Note: the PDK is modified. The flow below ran on ASAP7 with modified .lib files, in which the cells' delays, pin capacitances and power were randomly rescaled. The results are therefore not those of the original ASAP7. The other PDK files (.lef, .gds, wire RC) are unchanged.

## src/rtl/mux_nto1_scan_pkg.sv

```systemverilog
// Shared constants and helpers for the N-to-1 scanning multiplexer.
package mux_pkg;

    localparam logic MODE_MANUAL = 1'b0;
    localparam logic MODE_SCAN   = 1'b1;

    // Index width that never collapses to zero bits, even for tiny channel counts.
    function automatic int clog2_min1(input int n);
        return (n <= 2) ? 1 : $clog2(n);
    endfunction

endpackage

```

## src/rtl/mux_nto1_scan_if.sv

```systemverilog
// Channel inputs, control and registered selection outputs of the scanning multiplexer.
interface mux_nto1_scan_if
    import mux_pkg::*;
#(
    parameter int NUM_CH  = 4,
    parameter int DATA_W  = 8,
    parameter int SEL_W   = clog2_min1(NUM_CH),
    parameter int DWELL_W = 4
);
    logic [NUM_CH*DATA_W-1:0] din;
    logic                     mode;
    logic [SEL_W-1:0]         sel;
    logic [NUM_CH-1:0]        ch_en;
    logic [DWELL_W-1:0]       dwell;
    logic [DATA_W-1:0]        y;
    logic [SEL_W-1:0]         y_ch;
    logic                     y_valid;
    logic                     scan_wrap;

    modport master (
        output din, mode, sel, ch_en, dwell,
        input  y, y_ch, y_valid, scan_wrap
    );

    modport slave (
        input  din, mode, sel, ch_en, dwell,
        output y, y_ch, y_valid, scan_wrap
    );

endinterface

```

## src/rtl/mux_nto1_scan_next.sv

```systemverilog
// Cyclic search for the next enabled channel strictly after ptr.
module mux_scan_next #(
    parameter int NUM_CH = 4,
    parameter int SEL_W  = 2
) (
    input  logic [SEL_W-1:0]  ptr,
    input  logic [NUM_CH-1:0] ch_en,
    output logic [SEL_W-1:0]  next_idx,
    output logic              any_en,
    output logic              wrap
);

    int cand;

    // Walk offsets from farthest to nearest so the closest enabled channel wins.
    always_comb begin
        next_idx = '0;
        any_en   = 1'b0;
        cand     = 0;
        for (int off = NUM_CH; off >= 1; off--) begin
            cand = int'(ptr) + off;
            if (cand >= NUM_CH) cand = cand - NUM_CH;
            if (ch_en[cand]) begin
                next_idx = SEL_W'(cand);
                any_en   = 1'b1;
            end
        end
        wrap = any_en && (next_idx <= ptr);
    end

endmodule

```

## src/rtl/mux_nto1_scan.sv

```systemverilog
// N-to-1 registered multiplexer with manual select or a dwell-timed scan over enabled channels.
//   mode_q      | meaning
//   MODE_MANUAL | external sel drives the output register
//   MODE_SCAN   | internal ptr/dwell_cnt sequencer drives the output register
module mux_nto1_scan
    import mux_pkg::*;
#(
    parameter int NUM_CH  = 4,
    parameter int DATA_W  = 8,
    parameter int SEL_W   = clog2_min1(NUM_CH),
    parameter int DWELL_W = 4
) (
    input logic           clk,
    input logic           rst_n,
    mux_nto1_scan_if.slave bus
);

    logic               mode_q,      mode_q_d;
    logic [SEL_W-1:0]   ptr,         ptr_d;
    logic [DWELL_W-1:0] dwell_cnt,   dwell_cnt_d;
    logic               ptr_wrapped, ptr_wrapped_d;
    logic [DATA_W-1:0]  y_q,         y_d;
    logic [SEL_W-1:0]   y_ch_q,      y_ch_d;
    logic               y_valid_q,   y_valid_d;
    logic               scan_wrap_q, scan_wrap_d;

    logic [SEL_W-1:0]   next_idx, low_idx, word_idx;
    logic               any_en, next_wrap, low_any, low_wrap_unused;
    logic [DATA_W-1:0]  word;
    logic               ptr_en, mode_switch, sel_ok;

    mux_scan_next #(.NUM_CH(NUM_CH), .SEL_W(SEL_W)) u_next (
        .ptr      (ptr),
        .ch_en    (bus.ch_en),
        .next_idx (next_idx),
        .any_en   (any_en),
        .wrap     (next_wrap)
    );

    // Searching after the last channel yields the lowest enabled index.
    mux_scan_next #(.NUM_CH(NUM_CH), .SEL_W(SEL_W)) u_low (
        .ptr      (SEL_W'(NUM_CH - 1)),
        .ch_en    (bus.ch_en),
        .next_idx (low_idx),
        .any_en   (low_any),
        .wrap     (low_wrap_unused)
    );

    always_comb begin
        mode_switch = (bus.mode != mode_q);
        sel_ok      = (int'(bus.sel) < NUM_CH);
        if (bus.mode == MODE_MANUAL) word_idx = bus.sel;
        else if (mode_switch)        word_idx = low_idx;
        else                         word_idx = ptr;

        word   = '0;
        ptr_en = 1'b0;
        for (int k = 0; k < NUM_CH; k++) begin
            if (int'(word_idx) == k) word = bus.din[k*DATA_W +: DATA_W];
            if (int'(ptr) == k)      ptr_en = bus.ch_en[k];
        end
    end

    always_comb begin
        mode_q_d      = bus.mode;
        ptr_d         = ptr;
        dwell_cnt_d   = dwell_cnt;
        ptr_wrapped_d = 1'b0;
        y_d           = y_q;
        y_ch_d        = y_ch_q;
        y_valid_d     = y_valid_q;
        scan_wrap_d   = 1'b0;

        if (bus.mode == MODE_MANUAL) begin
            if (mode_switch) dwell_cnt_d = '0;
            if (sel_ok) begin
                y_d       = word;
                y_ch_d    = bus.sel;
                y_valid_d = 1'b1;
            end else begin
                y_valid_d = 1'b0;
            end
        end else if (mode_switch) begin
            ptr_d       = low_idx;
            dwell_cnt_d = '0;
            y_d         = word;
            y_ch_d      = low_idx;
            y_valid_d   = low_any;
        end else begin
            y_d       = word;
            y_ch_d    = ptr;
            y_valid_d = ptr_en;
            if (any_en) begin
                // The wrap pulse lines up with the first output taken from the wrapped-to channel.
                scan_wrap_d = ptr_wrapped;
                if (!ptr_en || dwell_cnt >= bus.dwell) begin
                    ptr_d         = next_idx;
                    dwell_cnt_d   = '0;
                    ptr_wrapped_d = next_wrap;
                end else begin
                    dwell_cnt_d = dwell_cnt + 1'b1;
                end
            end
        end
    end

    always_ff @(posedge clk or negedge rst_n) begin
        if (!rst_n) begin
            mode_q      <= MODE_MANUAL;
            ptr         <= '0;
            dwell_cnt   <= '0;
            ptr_wrapped <= 1'b0;
            y_q         <= '0;
            y_ch_q      <= '0;
            y_valid_q   <= 1'b0;
            scan_wrap_q <= 1'b0;
        end else begin
            mode_q      <= mode_q_d;
            ptr         <= ptr_d;
            dwell_cnt   <= dwell_cnt_d;
            ptr_wrapped <= ptr_wrapped_d;
            y_q         <= y_d;
            y_ch_q      <= y_ch_d;
            y_valid_q   <= y_valid_d;
            scan_wrap_q <= scan_wrap_d;
        end
    end

    assign bus.y         = y_q;
    assign bus.y_ch      = y_ch_q;
    assign bus.y_valid   = y_valid_q;
    assign bus.scan_wrap = scan_wrap_q;

endmodule
```

## src/flat_wrapper.sv

```systemverilog
// flat-port wrapper written by rule: the top's interface ports become plain ports
module mux_nto1_scan_flat import mux_pkg::*;
#(
    parameter int NUM_CH  = 4,
    parameter int DATA_W  = 8,
    parameter int SEL_W   = clog2_min1(NUM_CH),
    parameter int DWELL_W = 4
)
  (clk, rst_n, bus_din, bus_mode, bus_sel, bus_ch_en, bus_dwell, bus_y, bus_y_ch, bus_y_valid, bus_scan_wrap);
  mux_nto1_scan_if #(.NUM_CH(NUM_CH), .DATA_W(DATA_W), .SEL_W(SEL_W), .DWELL_W(DWELL_W)) bus_i ();
  input logic clk;
  input logic rst_n;
  input wire logic [$bits(bus_i.din)-1:0] bus_din;
  input wire logic [$bits(bus_i.mode)-1:0] bus_mode;
  input wire logic [$bits(bus_i.sel)-1:0] bus_sel;
  input wire logic [$bits(bus_i.ch_en)-1:0] bus_ch_en;
  input wire logic [$bits(bus_i.dwell)-1:0] bus_dwell;
  output wire logic [$bits(bus_i.y)-1:0] bus_y;
  output wire logic [$bits(bus_i.y_ch)-1:0] bus_y_ch;
  output wire logic [$bits(bus_i.y_valid)-1:0] bus_y_valid;
  output wire logic [$bits(bus_i.scan_wrap)-1:0] bus_scan_wrap;
  assign bus_i.din = bus_din;
  assign bus_i.mode = bus_mode;
  assign bus_i.sel = bus_sel;
  assign bus_i.ch_en = bus_ch_en;
  assign bus_i.dwell = bus_dwell;
  assign bus_y = bus_i.y;
  assign bus_y_ch = bus_i.y_ch;
  assign bus_y_valid = bus_i.y_valid;
  assign bus_scan_wrap = bus_i.scan_wrap;
  mux_nto1_scan #(.NUM_CH(NUM_CH), .DATA_W(DATA_W), .SEL_W(SEL_W), .DWELL_W(DWELL_W)) u_core (.clk(clk), .rst_n(rst_n), .bus(bus_i));
endmodule
```

## config.mk

```make
export PLATFORM = asap7
export DESIGN_NAME = mux_nto1_scan_flat
export DESIGN_NICKNAME = d
export VERILOG_FILES = /design/src/rtl/mux_nto1_scan_pkg.sv /design/src/rtl/mux_nto1_scan_if.sv /design/src/rtl/mux_nto1_scan_next.sv /design/src/rtl/mux_nto1_scan.sv /design/src/flat_wrapper.sv
export SDC_FILE = /design/constraint.sdc
export NUM_CORES = 1
export LEC_CHECK = 0
export BC_NLDM_LIB_FILES = /design/modified/asap7sc7p5t_AO_RVT_FF_nldm_211120.lib /design/modified/asap7sc7p5t_INVBUF_RVT_FF_nldm_220122.lib /design/modified/asap7sc7p5t_OA_RVT_FF_nldm_211120.lib /design/modified/asap7sc7p5t_SIMPLE_RVT_FF_nldm_211120.lib /design/modified/asap7sc7p5t_SEQ_RVT_FF_nldm_220123.lib
export BUFFER_PORTS_ARGS = -buffer_cell BUFx3_ASAP7_75t_R
export CAP_MARGIN = 20
export CELL_PAD_IN_SITES_DETAIL_PLACEMENT = 1
export CELL_PAD_IN_SITES_GLOBAL_PLACEMENT = 2
export CORE_MARGIN = 1
export CORE_UTILIZATION = 30
export CORNER = BC
export CTS_BUF_LIST = BUFx8_ASAP7_75t_R
export DETAILED_ROUTE_END_ITERATION = 7
export PLACE_DENSITY = 0.81
export SYNTH_ARGS = -nofsm -noshare
export SYNTH_HDL_FRONTEND = slang
export SYNTH_SLANG_ARGS = --single-unit
```

## constraint.sdc

```tcl
# times in ps, capacitances in fF
create_clock -name clk -period 111 [get_ports clk]
set_input_delay 5.55 -clock clk [delete_from_list [all_inputs] [get_ports clk]]
set_output_delay 5.55 -clock clk [all_outputs]
set_load 0.5 [all_outputs]
```

## asap7_excerpts/config.mk

```make
# Excerpt of asap7/config.mk
# The design's config.mk overrides what is set with ?=.
export DONT_USE_CELLS          = *x1p*_ASAP7* *xp*_ASAP7*
export DONT_USE_CELLS          += SDF* ICG*
export IO_PLACER_H             ?= M4
export IO_PLACER_V             ?= M5
export PLACE_DENSITY ?= 0.60
export MIN_ROUTING_LAYER       ?= M2
export MIN_CLK_ROUTING_LAYER   ?= M4
export MAX_ROUTING_LAYER       ?= M7
```

## asap7_excerpts/tech.lef

```lef
# Excerpt of asap7/lef/asap7_tech_1x_201209.lef
LAYER M2
  TYPE ROUTING ;
  DIRECTION HORIZONTAL ;
  WIDTH 0.018 ;
  PITCH 0.045 0.036 ;
END M2
LAYER M3
  TYPE ROUTING ;
  DIRECTION VERTICAL ;
  PITCH 0.036 ;
  WIDTH 0.018 ;
END M3
LAYER M4
  TYPE ROUTING ;
  DIRECTION HORIZONTAL ;
  PITCH 0.048 ;
  WIDTH 0.024 ;
END M4
LAYER M5
  TYPE ROUTING ;
  DIRECTION VERTICAL ;
  PITCH 0.048 ;
  WIDTH 0.024 ;
END M5
LAYER M6
  TYPE ROUTING ;
  DIRECTION HORIZONTAL ;
  PITCH 0.064 ;
  WIDTH 0.032 ;
END M6
LAYER M7
  TYPE ROUTING ;
  DIRECTION VERTICAL ;
  PITCH 0.064 ;
  WIDTH 0.032 ;
  TYPE ROUTING ;
  DIRECTION VERTICAL ;
END M7
# Excerpt of asap7/lef/asap7sc7p5t_28_R_1x_220121a.lef
SITE asap7sc7p5t
  CLASS CORE ;
  SIZE 0.054 BY 0.270 ;
END asap7sc7p5t
```

## asap7_excerpts/setRC.tcl

```tcl
# Excerpt of asap7/setRC.tcl
# Resistance in kohm and capacitance in fF, per um of wire. Final timing uses extracted values instead.
set_layer_rc -layer M2 -resistance 4.62311E-02 -capacitance 1.84542E-01
set_layer_rc -layer M3 -resistance 3.63251E-02 -capacitance 1.53955E-01
set_layer_rc -layer M4 -resistance 2.03083E-02 -capacitance 1.89434E-01
set_layer_rc -layer M5 -resistance 1.93005E-02 -capacitance 1.71593E-01
set_layer_rc -layer M6 -resistance 1.18619E-02 -capacitance 1.76146E-01
set_layer_rc -layer M7 -resistance 1.25311E-02 -capacitance 1.47030E-01
set_wire_rc -signal -resistance 3.23151E-02 -capacitance 1.73323E-01
set_wire_rc -clock -resistance 5.13971E-02 -capacitance 1.44549E-01
```

## asap7_excerpts/modified/cells.lib

```liberty
/* modified .lib (not the original values) */
/* Excerpt of the modified library that the flow read. Cells: for some kinds of gate, the type with
   the most total area after synthesis of the first run. Some cells of the worst setup path after
   layout of the first run are included. Delay tables are given for some arcs of that path, cut to
   the rows and columns near its slews and loads. Of an arc's conditions, only those that set its
   delay on the path are kept. The other tables are samples, cut to their first index points. All
   files have the units and conditions of the first. Other cells, attributes and tables are omitted.
   */
/* /design/modified/asap7sc7p5t_AO_RVT_FF_nldm_211120.lib (modified) */
library (asap7sc7p5t_AO_RVT_FF_nldm_211120) {
  delay_model : table_lookup;
  capacitive_load_unit (1,ff);
  leakage_power_unit : "1pW";
  time_unit : "1ps";
  voltage_unit : "1V";
  nom_voltage : 0.77;
  lu_table_template (delay_template_7x7_x1) {
    variable_1 : input_net_transition;
    variable_2 : total_output_net_capacitance;
  }
  power_lut_template (power_template_7x7_x1) {
    variable_1 : input_transition_time;
    variable_2 : total_output_net_capacitance;
  }
  cell (AO21x1_ASAP7_75t_R) {
    area : 0.08748;
    leakage_power () {
      value : 111.541;
    }
    pin (Y) {
      direction : output;
      function : "(A1 * A2) + (B)";
      timing () {
        related_pin : "A1";
        timing_sense : positive_unate;
        timing_type : combinational;
        cell_rise (delay_template_7x7_x1) {
          index_1 ("5, 10, 20");
          index_2 ("0.72, 1.44");
          values ( \
            "6.15275, 7.2878", \
            "6.59085, 7.72775", \
            "7.3162, 8.4739" \
          );
        }
      }
      internal_power () {
        related_pin : "B";
        when : "(!A1 * !A2)";
        rise_power (power_template_7x7_x1) {
          index_1 ("5, 10, 20");
          index_2 ("0.72, 1.44, 2.88");
          values ( \
            "0.123317, 0.129119, 0.13415", \
            "0.117396, 0.12217, 0.127377", \
            "0.113929, 0.118256, 0.123756" \
          );
        }
      }
    }
    pin (A1) {
      direction : input;
      capacitance : 0.589008;
    }
    pin (A2) {
      direction : input;
      capacitance : 0.602464;
    }
    pin (B) {
      direction : input;
      capacitance : 0.60274;
    }
  }
}
/* /design/modified/asap7sc7p5t_INVBUF_RVT_FF_nldm_220122.lib (modified) */
library (asap7sc7p5t_INVBUF_RVT_FF_nldm_211120) {
  lu_table_template (delay_template_7x7_x1) {
    variable_1 : input_net_transition;
    variable_2 : total_output_net_capacitance;
  }
  cell (BUFx2_ASAP7_75t_R) {
    area : 0.0729;
    leakage_power () {
      value : 117.421;
    }
    pin (Y) {
      direction : output;
      function : "A";
      timing () {
        related_pin : "A";
        timing_sense : positive_unate;
        timing_type : combinational;
        cell_rise (delay_template_7x7_x1) {
          index_1 ("5, 10");
          index_2 ("1.44, 2.88, 5.76");
          values ( \
            "6.80149, 8.02727, 10.2009", \
            "7.61875, 8.84141, 11.0163" \
          );
        }
      }
    }
    pin (A) {
      direction : input;
      capacitance : 0.779007;
    }
  }
  cell (INVx1_ASAP7_75t_R) {
    area : 0.04374;
    leakage_power () {
      value : 28.3761;
    }
    pin (Y) {
      direction : output;
      function : "!A";
      timing () {
        related_pin : "A";
        timing_sense : negative_unate;
        timing_type : combinational;
        cell_rise (delay_template_7x7_x1) {
          index_1 ("5, 10");
          index_2 ("0.72, 1.44");
          values ( \
            "3.14032, 4.33438", \
            "4.03397, 5.35117" \
          );
        }
      }
    }
    pin (A) {
      direction : input;
      capacitance : 0.594833;
    }
  }
}
/* /design/modified/asap7sc7p5t_OA_RVT_FF_nldm_211120.lib (modified) */
library (asap7sc7p5t_OA_RVT_FF_nldm_211120) {
  lu_table_template (delay_template_7x7_x1) {
    variable_1 : input_net_transition;
    variable_2 : total_output_net_capacitance;
  }
  power_lut_template (power_template_7x7_x1) {
    variable_1 : input_transition_time;
    variable_2 : total_output_net_capacitance;
  }
  cell (OA211x2_ASAP7_75t_R) {
    area : 0.11664;
    pin (Y) {
      direction : output;
      function : "(A1 * B * C) + (A2 * B * C)";
      timing () {
        related_pin : "B";
        timing_sense : positive_unate;
        timing_type : combinational;
        when : "(A1 * A2 * C)";
        cell_fall (delay_template_7x7_x1) {
          index_1 ("5, 10, 20");
          index_2 ("1.44, 2.88, 5.76");
          values ( \
            "16.1097, 17.9234, 20.8044", \
            "17.1073, 18.919, 21.8066", \
            "19.0778, 20.892, 23.7808" \
          );
        }
      }
    }
    pin (A1) {
      direction : input;
      capacitance : 0.719751;
    }
    pin (A2) {
      direction : input;
      capacitance : 0.758657;
    }
    pin (B) {
      direction : input;
      capacitance : 0.581233;
    }
    pin (C) {
      direction : input;
      capacitance : 0.594857;
    }
  }
  cell (OAI21x1_ASAP7_75t_R) {
    area : 0.11664;
    leakage_power () {
      value : 150.182;
    }
    pin (Y) {
      direction : output;
      function : "(!A1 * !A2) + (!B)";
      internal_power () {
        related_pin : "B";
        when : "(!A1 * A2)";
        rise_power (power_template_7x7_x1) {
          index_1 ("5, 10");
          index_2 ("0.72, 1.44");
          values ( \
            "0.511097, 0.52098", \
            "0.499257, 0.505221" \
          );
        }
      }
    }
    pin (A1) {
      direction : input;
      capacitance : 1.64815;
    }
    pin (A2) {
      direction : input;
      capacitance : 1.43496;
    }
    pin (B) {
      direction : input;
      capacitance : 1.83392;
    }
  }
}
/* /design/modified/asap7sc7p5t_SIMPLE_RVT_FF_nldm_211120.lib (modified) */
library (asap7sc7p5t_SIMPLE_RVT_FF_nldm_250407) {
  lu_table_template (delay_template_7x7) {
    variable_1 : input_net_transition;
    variable_2 : total_output_net_capacitance;
  }
  cell (AND3x1_ASAP7_75t_R) {
    area : 0.08748;
    cell_leakage_power : 94.1442;
    leakage_power () {
      value : 94.1442;
    }
    pin (Y) {
      direction : output;
      function : "(A * B * C)";
    }
    pin (A) {
      direction : input;
      capacitance : 0.797053;
    }
    pin (B) {
      direction : input;
      capacitance : 0.747185;
    }
    pin (C) {
      direction : input;
      capacitance : 0.787409;
    }
  }
  cell (AND4x2_ASAP7_75t_R) {
    area : 0.11664;
    pin (Y) {
      direction : output;
      function : "(A * B * C * D)";
      timing () {
        related_pin : "B";
        timing_sense : positive_unate;
        timing_type : combinational;
        cell_rise (delay_template_7x7) {
          index_1 ("10, 20");
          index_2 ("1.44, 2.88");
          values ( \
            "20.8227, 23.4405", \
            "22.4324, 25.0453" \
          );
        }
      }
    }
    pin (A) {
      direction : input;
      capacitance : 0.801355;
    }
    pin (B) {
      direction : input;
      capacitance : 0.748643;
    }
    pin (C) {
      direction : input;
      capacitance : 0.745868;
    }
    pin (D) {
      direction : input;
      capacitance : 0.7675;
    }
  }
  cell (NAND2x1_ASAP7_75t_R) {
    area : 0.08748;
    cell_leakage_power : 114.646;
    leakage_power () {
      value : 114.646;
    }
    pin (Y) {
      direction : output;
      function : "(!A) + (!B)";
      timing () {
        related_pin : "A";
        timing_sense : negative_unate;
        timing_type : combinational;
        cell_fall (delay_template_7x7) {
          index_1 ("20, 40");
          index_2 ("0.72, 1.44");
          values ( \
            "6.18139, 7.73731", \
            "7.24481, 9.22695" \
          );
        }
      }
    }
    pin (A) {
      direction : input;
      capacitance : 1.25162;
    }
    pin (B) {
      direction : input;
      capacitance : 1.25344;
    }
  }
  cell (NOR2x1_ASAP7_75t_R) {
    area : 0.08748;
    cell_leakage_power : 56.8824;
    leakage_power () {
      value : 56.8824;
    }
    pin (Y) {
      direction : output;
      function : "(!A * !B)";
      timing () {
        related_pin : "A";
        timing_sense : negative_unate;
        timing_type : combinational;
        cell_rise (delay_template_7x7) {
          index_1 ("5, 10");
          index_2 ("0.72, 1.44, 2.88");
          values ( \
            "4.59917, 5.87965, 8.38411", \
            "5.42528, 6.74663, 9.26362" \
          );
        }
      }
    }
    pin (A) {
      direction : input;
      capacitance : 1.02407;
    }
    pin (B) {
      direction : input;
      capacitance : 1.03794;
    }
  }
  cell (OR3x1_ASAP7_75t_R) {
    area : 0.08748;
    cell_leakage_power : 88.8242;
    leakage_power () {
      value : 88.8242;
    }
    pin (Y) {
      direction : output;
      function : "(A) + (B) + (C)";
    }
    pin (A) {
      direction : input;
      capacitance : 0.653695;
    }
    pin (B) {
      direction : input;
      capacitance : 0.613187;
    }
    pin (C) {
      direction : input;
      capacitance : 0.646268;
    }
  }
  cell (OR4x2_ASAP7_75t_R) {
    area : 0.11664;
    pin (Y) {
      direction : output;
      function : "(A) + (B) + (C) + (D)";
      timing () {
        related_pin : "B";
        timing_sense : positive_unate;
        timing_type : combinational;
        cell_fall (delay_template_7x7) {
          index_1 ("5, 10, 20");
          index_2 ("2.88, 5.76");
          values ( \
            "23.2055, 26.8798", \
            "23.872, 27.5445", \
            "25.3495, 29.0209" \
          );
        }
      }
    }
    pin (A) {
      direction : input;
      capacitance : 0.656953;
    }
    pin (B) {
      direction : input;
      capacitance : 0.61397;
    }
    pin (C) {
      direction : input;
      capacitance : 0.611683;
    }
    pin (D) {
      direction : input;
      capacitance : 0.629715;
    }
  }
  cell (TIEHIx1_ASAP7_75t_R) {
    area : 0.04374;
    cell_leakage_power : 1.32321;
    leakage_power () {
      value : 1.32321;
    }
    pin (H) {
      direction : output;
      function : "1";
    }
  }
  cell (XOR2x2_ASAP7_75t_R) {
    area : 0.16038;
    cell_leakage_power : 129.33;
    leakage_power () {
      value : 129.33;
    }
    pin (Y) {
      direction : output;
      function : "(A * !B) + (!A * B)";
      timing () {
        related_pin : "A";
        timing_sense : non_unate;
        timing_type : combinational;
        cell_rise (delay_template_7x7) {
          index_1 ("5, 10");
          index_2 ("1.44, 2.88, 5.76");
          values ( \
            "13.8478, 15.3976, 18.0359", \
            "14.7275, 16.2798, 18.9175" \
          );
        }
      }
    }
    pin (A) {
      direction : input;
      capacitance : 0.955993;
    }
    pin (B) {
      direction : input;
      capacitance : 1.03847;
    }
  }
}
/* /design/modified/asap7sc7p5t_SEQ_RVT_FF_nldm_220123.lib (modified) */
library (asap7sc7p5t_SEQ_RVT_FF_nldm_220123) {
  lu_table_template (delay_template_7x7) {
    variable_1 : input_net_transition;
    variable_2 : total_output_net_capacitance;
  }
  power_lut_template (passive_power_template_7x1) {
    variable_1 : input_transition_time;
  }
  cell (DFFASRHQNx1_ASAP7_75t_R) {
    area : 0.37908;
    leakage_power () {
      value : 259.313;
    }
    pin (QN) {
      direction : output;
      function : "IQN";
      timing () {
        related_pin : "CLK";
        timing_sense : non_unate;
        timing_type : rising_edge;
        cell_rise (delay_template_7x7) {
          index_1 ("5, 10");
          index_2 ("1.44, 2.88, 5.76, 11.52");
          values ( \
            "21.4522, 24.5419, 29.6712, 38.3966", \
            "22.2605, 25.3517, 30.48, 39.225" \
          );
        }
      }
    }
    pin (CLK) {
      direction : input;
      capacitance : 0.4629;
      internal_power () {
        when : "(!D * !RESETN * !SETN * !QN)";
        rise_power (passive_power_template_7x1) {
          index_1 ("5, 10");
          values ( \
            "0.4014, 0.395592" \
          );
        }
      }
    }
    pin (D) {
      direction : input;
      capacitance : 0.573555;
    }
    pin (RESETN) {
      direction : input;
      capacitance : 0.738676;
    }
    pin (SETN) {
      direction : input;
      capacitance : 1.0713;
    }
    ff (IQN,IQNN) {
      clear : "!SETN";
      clocked_on : "CLK";
      next_state : "!D";
      preset : "!RESETN";
    }
  }
}
```

The following results are with the modified .lib, not the original.
* Yosys cells after proc, flatten, opt, wreduce, memory -nomap -nowiden
Cells that the tools add are included.
Storage, ports and cells: register bits 20, latch bits 0, RAM bits 0, memory bits (read-only) 0, input port bits 45, output and inout bits 12, logic and storage cells 103, memories kept 0
Operators by class: add/subtract/negate cells 9, multipliers 0, divide/modulo/power cells 0, $lt $le $gt $ge 10, equality and inequality tests 7, shift-type cells 0, multiplexer cells 59, bitwise operators 0, reductions and logical operators 10
Operators by type and width (count):
- less-than comparator 32 x 4 -> 1 bit, second input constant | 4
- two-way mux 32 bit | 4
- greater-or-equal comparator 32 x 4 -> 1 bit, second input constant | 1
- two-way mux 8 bit | 4
- subtractor 32 x 4 -> 32 bit, second input constant | 1
- two-way mux 1 bit | 29
- two-way mux 2 bit | 13
- two-way mux 4 bit | 5
- subtractor 3 x 3 -> 4 bit, second input constant | 3
- greater-or-equal comparator 3 bit, second input constant | 3
- binary-select mux 1 bit (select 2 bit) | 4
- == test 2 bit, second input constant | 4
- adder 2 x 2 -> 3 bit, second input constant | 2
- nonzero test 2 bit | 3
- adder 2 x 3 -> 4 bit, second input constant | 1
- adder 4 x 1 -> 4 bit, second input constant | 1
- == test 2 x 1 -> 1 bit, second input constant | 2
- greater-or-equal comparator 4 bit | 1
- logical NOT 2 bit | 2
- adder 2 x 1 -> 3 bit, second input constant | 1
- AND reduction 3 bit | 1
- less-or-equal comparator 2 bit | 1
- AND reduction 2 bit | 1
- logical AND 1 bit | 1
- 3 further kinds | 3

* Logic depth before layout (Yosys ltp)
Gate-level depths: netlist of the first run.
word-level depth 16, mapped depth 7, depth with buffers taken out 5

* Cells and area by module
From an unflattened synthesis of the first run, not the netlist that was laid out.
Second synthesis, totals: cell total of the unflattened synthesis 183, area total of the unflattened synthesis 23.561 sq um
Modules (own cells, without submodules):
- mux_nto1_scan | instances 1, cells an instance 143, area an instance 20.237 sq um
- mux_scan_next | instances 2, cells an instance 20, area an instance 1.662 sq um

* Least setup slack after synthesis of the first run
No wires, ideal clock.
path kind register to register, start reg u_core.ptr[1], end reg u_core.dwell_cnt[1], library setup time 7.8 ps, arrival 108.8 ps, required time 103.2 ps, setup slack -5.6 ps, stages on the path, launching flop included 6, clock period less this slack 116.6 ps, path through DFFASRHQNx1 -> INVx4 -> OA211x2 -> OR4x2 -> NAND2x2 -> AND4x2
Between the ends: longest elaborated chain between the ends 12
RTL lines:
- start: declaration | line mux_nto1_scan.sv:19 | logic [SEL_W-1:0] ptr, ptr_d;
- start signal: assignment | line mux_nto1_scan.sv:119 | ptr <= ptr_d;
- adder 2 x 3 -> 4 bit | line mux_nto1_scan_next.sv:21 | cand = int'(ptr) + off;
- subtractor 32 x 4 -> 32 bit / greater-or-equal comparator 32 x 4 -> 1 bit (equally long branches) | line mux_nto1_scan_next.sv:22 | if (cand >= NUM_CH) cand = cand - NUM_CH;
- two-way mux 32 bit | line mux_nto1_scan_next.sv:22
- binary-select mux 1 bit (select 2 bit) | line mux_nto1_scan_next.sv:23 | if (ch_en[cand]) begin
- two-way mux 1 bit (implied by the code) (2 in a row) | line mux_nto1_scan_next.sv:23
- two-way mux 1 bit (4 in a row) | line mux_nto1_scan_next.sv:23
- nonzero test 2 bit (no source line)
- AND reduction 2 bit (no source line)
- end signal: assignment | line mux_nto1_scan.sv:120 | dwell_cnt <= dwell_cnt_d;
- end: declaration | line mux_nto1_scan.sv:20 | logic [DWELL_W-1:0] dwell_cnt, dwell_cnt_d;
Parallel ways exist; a longest one is shown, timed or not. The select of a mux whose other input is x is not followed. A chain may end at the register's enable or synchronous reset.

* Worst setup path after layout of the first run
start reg u_core.ptr[0], end reg u_core.dwell_cnt[1]
Same word-level chain as after synthesis.

* Cells and area after synthesis of the first run, for the excerpt's cell types
Instances and area:
- DFFASRHQNx1 | count 20, area 7.582 sq um
- AO21x1 | count 21, area 1.837 sq um
- OAI21x1 | count 11, area 1.283 sq um
- INVx1 | count 29, area 1.268 sq um
- AND3x1 | count 11, area 0.962 sq um
- OR3x1 | count 11, area 0.962 sq um
- OA211x2 | count 6, area 0.700 sq um
- NAND2x1 | count 6, area 0.525 sq um
- XOR2x2 | count 3, area 0.481 sq um
- NOR2x1 | count 5, area 0.437 sq um
- BUFx2 | count 4, area 0.292 sq um
- AND4x2 | count 2, area 0.233 sq um
- OR4x2 | count 1, area 0.117 sq um
- TIEHIx1 | count 1, area 0.044 sq um
- other types (23) | count 44, area 6.109 sq um
- total | count 175, area 22.832 sq um

* Slew, load and delay along the final worst setup path of the first run
Extracted parasitics: loads include the wires, and delays are computed at the effective capacitance, not at the whole load.
Start of the path: path kind register to register, clock arrival at the launching flip-flop 18.0 ps
Arcs:
- DFFASRHQNx1 | arc CLK->QN, edge in and out rise->rise, input wire delay 0.0 ps, slew at the input 6.2 ps, fanout 4, output load 4.47 fF, cell delay 27.3 ps
- NAND2x1 | arc A->Y, edge in and out rise->fall, input wire delay 0.5 ps, slew at the input 20.4 ps, fanout 1, output load 0.66 fF, cell delay 6.1 ps
- OA211x2 | arc B->Y, edge in and out fall->fall, input wire delay 0.1 ps, slew at the input 6.2 ps, fanout 2, output load 1.40 fF, cell delay 16.3 ps
- OR4x2 | arc B->Y, edge in and out fall->fall, input wire delay 0.1 ps, slew at the input 6.9 ps, fanout 2, output load 3.67 fF, cell delay 24.3 ps
- NAND2x2 | arc B->Y, edge in and out fall->rise, input wire delay 0.3 ps, slew at the input 13.0 ps, fanout 4, output load 3.36 fF, cell delay 9.3 ps
- AND4x2 | arc B->Y, edge in and out rise->rise, input wire delay 0.2 ps, slew at the input 12.5 ps, fanout 1, output load 0.73 fF, cell delay 19.9 ps
End of the path: arrival 122.4 ps, required time 121.6 ps, setup slack -0.8 ps

The following results are with the modified .lib, not the original.
==> results of run 1 <==
## critical path, delay by kind of cell, from the launching register on
kind	cells	cell delay, ps
compound gates	1	16
flops	1	27
simple gates	4	60
## through the flow
| stage | setup slack, ps | hold WS [ps] | total power (W) | setup TNS (ps) |
|---|---|---|---|---|
| final | -0.794 | 0.611 | 0.00129 | -1.26 |
| after global routing | -3.90 | 0.466 | 0.00134 | -7.76 |
| after CTS | -0.844 | 0.0346 | 0.00129 | -1.42 |
| after detailed placement | -2.09 | 11.4 | 0.00109 | -4.10 |
| after global placement | -0.481 | 11.5 | 0.00109 | -0.917 |
| after floorplan | -5.43 | -3.41 | 0.000878 | -12.8 |
## cells by family after synthesis
logic type | count (synthesis) | share of synthesized area
AO/OA/AOI/OAI | 64 | 0.351
AND/OR/NAND/NOR | 49 | 0.204
buffers and inverters | 37 | 0.0824
XOR/XNOR | 4 | 0.0281
flip-flops | 20 | 0.332
other | 1 | 0.00192
## worst max path at each step
| stage | end | slack (ps) | cells after the start |
|---|---|---|---|
| 5_1_grt | u_core.dwell_cnt[1]$_DFFE_PN0P_ | -4 | 5 |
| 6_report | u_core.dwell_cnt[1]$_DFFE_PN0P_ | -0.8 | 5 |
| 3_3_place_gp | u_core.dwell_cnt[2]$_DFFE_PN0P_ | -0.5 | 5 |
| 4_1_cts | u_core.dwell_cnt[1]$_DFFE_PN0P_ | -0.8 | 5 |
| 2_1_floorplan | u_core.dwell_cnt[1]$_DFFE_PN0P_ | -5 | 5 |
| 3_5_place_dp | u_core.dwell_cnt[1]$_DFFE_PN0P_ | -2 | 5 |
## sequential cells by signal, summed over array words and instances (netlist names)
register,count
u_core.ptr,2
u_core.bus.y_valid,1
u_core.bus.y,8
u_core.mode_q,1
u_core.bus.y_ch,2
u_core.bus.scan_wrap,1
u_core.ptr_wrapped,1
u_core.dwell_cnt,4
## layer usage
metal,wire length [um],up-vias,global-route usage
M4,38,36,0.0148
M6,0,0,0
M7,0,-,0
M1,-,819,-
M3,255,92,0.116
M2,223,1032,0.143
M5,44,0,0.0375
## power by group through the flow
| stage | Combinational, W | Sequential (W) | Clock, W |
|---|---|---|---|
| global placement | 0.000676 | 0.000410 | 0 |
| finish | 0.000703 | 0.000404 | 0.000180 |
| global route | 0.000736 | 0.000408 | 0.000194 |
| detailed placement | 0.000679 | 0.000411 | 0 |
| floorplan | 0.000451 | 0.000427 | 0 |
| CTS | 0.000701 | 0.000405 | 0.000183 |
## placed cells by master, fill, tap and decap left out
cell	count
AND4x2	2
XOR2x2	3
AOI22x1	1
INVx4	1
TIEHIx1	20
AO31x2	1
BUFx6f	2
NAND2x2	1
NOR2x1	5
INVx3	1
BUFx2	11
OR4x1	1
OA22x2	1
OR3x4	1
AND2x4	1
OAI21x1	11
OR2x2	5
BUFx8	3
AO221x2	1
AND3x1	11
NOR2x2	1
AOI221x1	8
AOI21x1	2
OA21x2	5
OR3x1	11
NAND2x1	6
AO221x1	3
BUFx3	75
INVx1	29
OR5x1	1
INVx2	1
OA31x2	3
OR4x2	1
XNOR2x2	1
DFFASRHQNx1	20
AND4x1	1
AO21x1	21
AND3x2	1
AO22x1	2
OA211x2	6
## what timing repair did
item | CTS | global route
gates cloned | 0 | 1
endpoints found under the setup margin | 2 | 7
hold buffers | 11 | 0
setup buffers | 1 | 0
endpoints found under the hold margin | 28 | 0
pin swaps | 1 | 0
## layout make-up
| cell class | instances | area (um^2) | area share |
|---|---|---|---|
| inverter | 31 | 1.41 | 0.0422 |
| multi-input combinational | 118 | 13.5 | 0.404 |
| tie | 20 | 0.875 | 0.0261 |
| sequential | 20 | 7.58 | 0.226 |
| tap | 64 | 1.87 | 0.0557 |
| clock buffer | 3 | 0.525 | 0.0157 |
| clock inverter | 1 | 0.0729 | 0.00217 |
| timing repair buffer | 88 | 7.65 | 0.228 |
==> metrics.md, run 1 <==
| Metric | Value |
|---|---|
| Max-slew violations | 0 |
| Post-DR vias/cell | 5.74 |
| CTS tree | built |
| FF-to-FF End | u_core.dwell_cnt[1]$_DFFE_PN0P_ |
| Hold Path End | u_core.bus.y[6]$_DFF_PN0_ |
| Total leakage power | 23.4 nW |
| Internal | 0.000823 W |
| Syn-to-layout area delta | 46.9% |
| Hold depth | 4 |
| I/O Buffers | 56 |
| Worst-path cell chain | NAND2x1, OA211x2, OR4x2, NAND2x2, AND4x2 |
| Syn Area/Cell | approximately 0.13 um^2 |
| Overall die area | 115 um^2 |
| Critical path class | flop to flop |
| Reg2reg start | u_core.ptr[0]$_DFFE_PN0P_ |
| Ys async rst share | 1.00 |
| #FFs+latches synth | 20 |
| Pwr dens | between 30000 and 40000 mW/mm^2 |
| Grt ovf | 0 |
| Final period util | 1.01 |
| Global placement routability congestion | around 0.56 |
| Final setup margin | -0.794 ps |
| Combinational Power Share | 0.546 |
| Clock Skews | 0.923 ps |
| Die width | between 10 and 15 um |
| Top post-synthesis cells by count | 29 x INVx1, 21 x AO21x1, 20 x DFFASRHQNx1 |
| Seq/Total Area, Yosys | 0.332 |
| Most numerous cell in the Yosys netlist | INVx1 |
| Fmax | 8950 MHz |
| Max cap viols | 0 |
| Status | finished with violations |
| Hold Startpoint | bus_din[14] |
| R2R setup slack | -0.8 ps |
| Final setup viols | 2 |
| Routed vias | 1979 |
| Ant diodes | 0 |
| Pin count of the biggest net entering global routing | 21 |
| Clock network fraction of design power | 0.140 |
| Die Ht | 10.7 um |
| Clock buffer depth | 2 |
| Core Area | 75.1 um^2 |
| Syn Std Cell Area | 22.8 um^2 |
| Final Util | 0.446 |
| Drt first pass iters | 4 |
| Total GRT Usage | 0.0632 |
| Cell area after layout | approximately 34 um^2 |
| Min Tclk post-route | approximately 110 ps |
| NetSw | 0.000465 W |
| R2R cell count | 5 |
| Violated checks | negative setup slack |
| # resized after CTS | 0 |
| Main area contributors after synthesis | DFFASRHQNx1 33%, AO21x1 8.0%, AOI221x1 7.2% |
| Crit path DAT | between 100 and 150 ps |
| Crit end category | flop |
| VDD IR max | 6.34 mV |
| Initial core utilization | 0.304 |
| First DRT Iteration DRCs | 41 |
| Vias in the first global route | approximately 2100 |
| Worst setup path startpoint | u_core.ptr[0]$_DFFE_PN0P_ |
| Io pins | between 50 and 60 |
| Netlist cell types | 37 |
| Worst hold path type | input pin to flop |
| DP HPWL | about 450 um |
| Sw Share | 0.361 |
| Global-route wire length before repair | 916 um |
| CP required | 122 ps |
| Hold Vio Cnt, Final | 0 |
| Clock tree sinks | 20 |
| FP Rows | 32 |
| WL/cell | 1.63 um |
| Reg power frac | 0.314 |
| Final Non-Filler Cells | 345 |
| CTS Buf Count | 3 |
| Synth top area share | 0.332 |
| Dpl cells | roughly 330 |
| Largest area contributor in the netlist | DFFASRHQNx1 |
| CP Launch Type | flop |
| Post-Syn Instances | 175 |
| Post-DRT Antenna Nets | 0 |
| CP max stage cell | DFFASRHQNx1 |
| Latest clock arrival within the worst-skew pair | 18 ps |
| Largest fanout on the critical path | 4 |
| Worst slew pin tran | 43.0 ps |
| Crit-path max cell delay | 27 ps |
| Root Buffer Master | BUFx8 |
| Ys flop type | DFFASRHQNx1 |
| Yosys warns | 1 |
| # fillers | about 550 |
| Drt drc | 0 |
| H-tree depth | 1 |
| Total Nets Final | around 330 |
| Worst slew margin | 0.866 |
| Dpl cell area | 31.8 um^2 |
| Share of cells above drive strength 1 | 0.456 |
| Worst-path clk slew | ~6.3 ps |
| RSZ-0062 raised after global routing | yes |
| Routed WL | 562 um |
Note: power is estimated with default switching activity, not from simulation.
==> run 2, diff against run 1 <==
--- a/config.mk
+++ b/config.mk
@@ -11,11 +11,10 @@
 export CELL_PAD_IN_SITES_DETAIL_PLACEMENT = 1
 export CELL_PAD_IN_SITES_GLOBAL_PLACEMENT = 2
 export CORE_MARGIN = 1
-export CORE_UTILIZATION = 30
+export CORE_UTILIZATION = 29
 export CORNER = BC
-export CTS_BUF_LIST = BUFx8_ASAP7_75t_R
 export DETAILED_ROUTE_END_ITERATION = 7
-export PLACE_DENSITY = 0.81
+export PLACE_DENSITY = 0.78
 export SYNTH_ARGS = -nofsm -noshare
 export SYNTH_HDL_FRONTEND = slang
 export SYNTH_SLANG_ARGS = --single-unit
The following results are with the modified .lib, not the original.
==> run 2 against run 1 <==
Effect of this change:
- the flow still finishes with violations (negative setup slack)
- register-to-register slack about the same
- final area down 0.17%
- die area up 2.8%
- routed wire length up 3.9%
- clock power down 32%
- sequential power down 2%
- final cell count up 1.4%
- setup slack worse by 1.0 ps
- hold slack better by 1.6 ps
- fmax down 0.92%
- sequential cell count unchanged
==> metrics.md, run 2 (synthesis gave the netlist of run 1 again) <==
| Metric | Value |
|---|---|
| Worst hold path type | input pin to asynchronous set/reset pin |
| Final setup viols | 2 |
| CTS Buf Count | 3 |
| Drt drc | 0 |
| Highest routed layer | M5 |
| M4 WL post-DR | 50 um |
| Crit end category | flop |
| R2R setup slack | -2 ps |
| Worst slew pin tran | 42.6 ps |
| Drt first pass iters | 3 |
| Critical path class | flop to flop |
| Grt ovf | 0 |
| # fillers | ~540 |
| CP required | 122 ps |
| WL/cell | around 1.7 um |
| Core Area | 76.0 um^2 |
| Commonest non-fill, non-tap cell in the layout | BUFx3 |
| Hold Vio Cnt, Final | 0 |
| Max cap viols | 0 |
| Fmax | 8860 MHz |
| Io pins | 57 |
| CP Launch Type | flop |
| Final Util | 0.440 |
| Root Buffer Master | BUFx2 |
| Sw Share | 0.375 |
| Routed WL | between 500 and 600 um |
| WHS | 2.21 ps |
| I/O Buffers | 56 |
| Die Ht | 10.9 um |
| Status | finished with violations |
| Commonest non-fill, non-tap cells in the layout | 72 x BUFx3, 29 x INVx1, 23 x BUFx2 |
| Internal | approximately 0.00077 W |
| Ant diodes | 0 |
| Worst setup path startpoint | u_core.ptr[1]$_DFFE_PN0P_ |
| DP HPWL | 462 um |
| Overall die area | around 120 um^2 |
| Initial core utilization | 0.300 |
| Clock network fraction of design power | 0.100 |
| Final setup margin | -1.84 ps |
| Total GRT Usage | 0.0629 |
| Total Nets Final | approximately 330 |
| Largest fanout on the critical path | 7 |
| Post-DR vias/cell | 5.83 |
| Crit path to | u_core.dwell_cnt[1]$_DFFE_PN0P_ |
| Share of cells above drive strength 1 | 0.465 |
| DR WL M3 | 268 um |
| First DRT Iteration DRCs | 34 |
| Worst slew margin | 0.867 |
| Syn-to-layout area delta | 46.6% |
| VDD IR max | 9.11 mV |
| Clock buffer depth | 2 |
| Die width | around 11 um |
| FF-to-FF End | u_core.dwell_cnt[1]$_DFFE_PN0P_ |
| FP Rows | 32 |
| Global placement routability congestion | between 0.5 and 0.6 |
| CTS tree | built |
| Reg2reg start | u_core.ptr[1]$_DFFE_PN0P_ |
| Worst-path clk slew | about 13 ps |
| Vias in the first global route | a little over 2000 |
| Post-route M2 wirelength | 238 um |
| Combinational Power Share | 0.579 |
| Max reg flops | 8 |
| Clock Skews | 1.61 ps |
| Latest clock arrival within the worst-skew pair | 18 ps |
| Power, Total | 0.00123 W |
| H-tree depth | 1 |
| Reg power frac | 0.322 |
| Global-route wire length before repair | a little under 1 mm |
| Routed vias | about 2000 |
| Violated checks | negative setup slack |
| # resized after CTS | 0 |
| Sum Neg Setup Slack | -3.44 ps |
| Worst slack, placed | -1.82 ps |
| NetSw | about 0.00046 W |
| Pin count of the biggest net entering global routing | 21 |
| Max-slew violations | 0 |
| Post-DRT Antenna Nets | 0 |
| Final period util | 1.02 |
| Min Tclk post-route | 113 ps |
| Pwr dens | 36800 mW/mm^2 |
| R2R cell count | 6 |
| Total leakage power | around 23 nW |
| Crit path DAT | 124 ps |
| RSZ-0062 raised after global routing | yes |
| Clock tree sinks | 20 |
[run 2: cell types whose count changed in the layout (fill, tap and decap cells not counted), sizes merged]
cell and change:
OA31 -1, INV -1, BUF +7
[run 2: layout make-up]
class / instances / area [um^2] / area share
Multi-Input combinational cell: 117 / 13.3 / 0.398
Timing Repair Buffer: 94 / 8.11 / 0.242
Sequential cell: 20 / 7.58 / 0.226
Tap cell: 64 / 1.87 / 0.0557
Inverter: 31 / 1.41 / 0.0422
Tie cell: 20 / 0.875 / 0.0261
Clock buffer: 4 / 0.306 / 0.00915
[run 2: how the worst min path moves through the flow]
stage | from | endpoint | slack [ps] | cells past startpoint
final | rst_n | u_core.bus.y_ch[1]$_DFF_PN0_ | 2 | 3
after floorplan | rst_n | u_core.bus.scan_wrap$_DFF_PN0_ | -3 | 0
after global placement | bus_mode | u_core.mode_q$_DFF_PN0_ | 10 | 1
after global routing | rst_n | u_core.bus.y_ch[1]$_DFF_PN0_ | 3 | 3
after CTS | bus_mode | u_core.mode_q$_DFF_PN0_ | 2 | 3
after detailed placement | bus_mode | u_core.mode_q$_DFF_PN0_ | 10 | 1
[run 2: worst max-delay path, cell delays in order, from the launching register on]
cell and delay, ps:
DFFASRHQNx1 24, BUFx6f 8, INVx4 3, OA211x2 17, OR4x2 23, NAND2x2 10, AND4x2 20
[run 2: power groups by stage]
stage | Clock (W) | Combinational [W] | Sequential [W]
after floorplan | 0 | 0.000451 | 0.000427
after detailed placement | 0 | 0.000688 | 0.000405
final | 0.000123 | 0.000712 | 0.000396
after CTS | 0.000127 | 0.000715 | 0.000396
after global placement | 0 | 0.000687 | 0.000403
after global routing | 0.000135 | 0.000747 | 0.000398
[run 2: repair_timing]
action / CTS / global route
hold buffers: 20 / 0
setup buffers: 1 / 0
pin swaps: 1 / 1
endpoints found under the hold margin: 29 / 0
endpoints found under the setup margin: 2 / 3
[run 2: through the flow]
| step | cell area, um^2 | std cells |
|---|---|---|
| after floorplan | 23.7 | 194 |
| after global placement | 31.6 | 325 |
| after detailed placement | 31.6 | 325 |
| after CTS | 33.5 | 350 |
| after global routing | 33.5 | 350 |
| final | 33.5 | 350 |
[run 2: per-layer routing]
layer,vias up,GRT usage
M1,826,-
M2,1086,0.142
M3,108,0.122
M4,22,0.0191
M5,0,0.0243
M6,0,0
M7,-,0
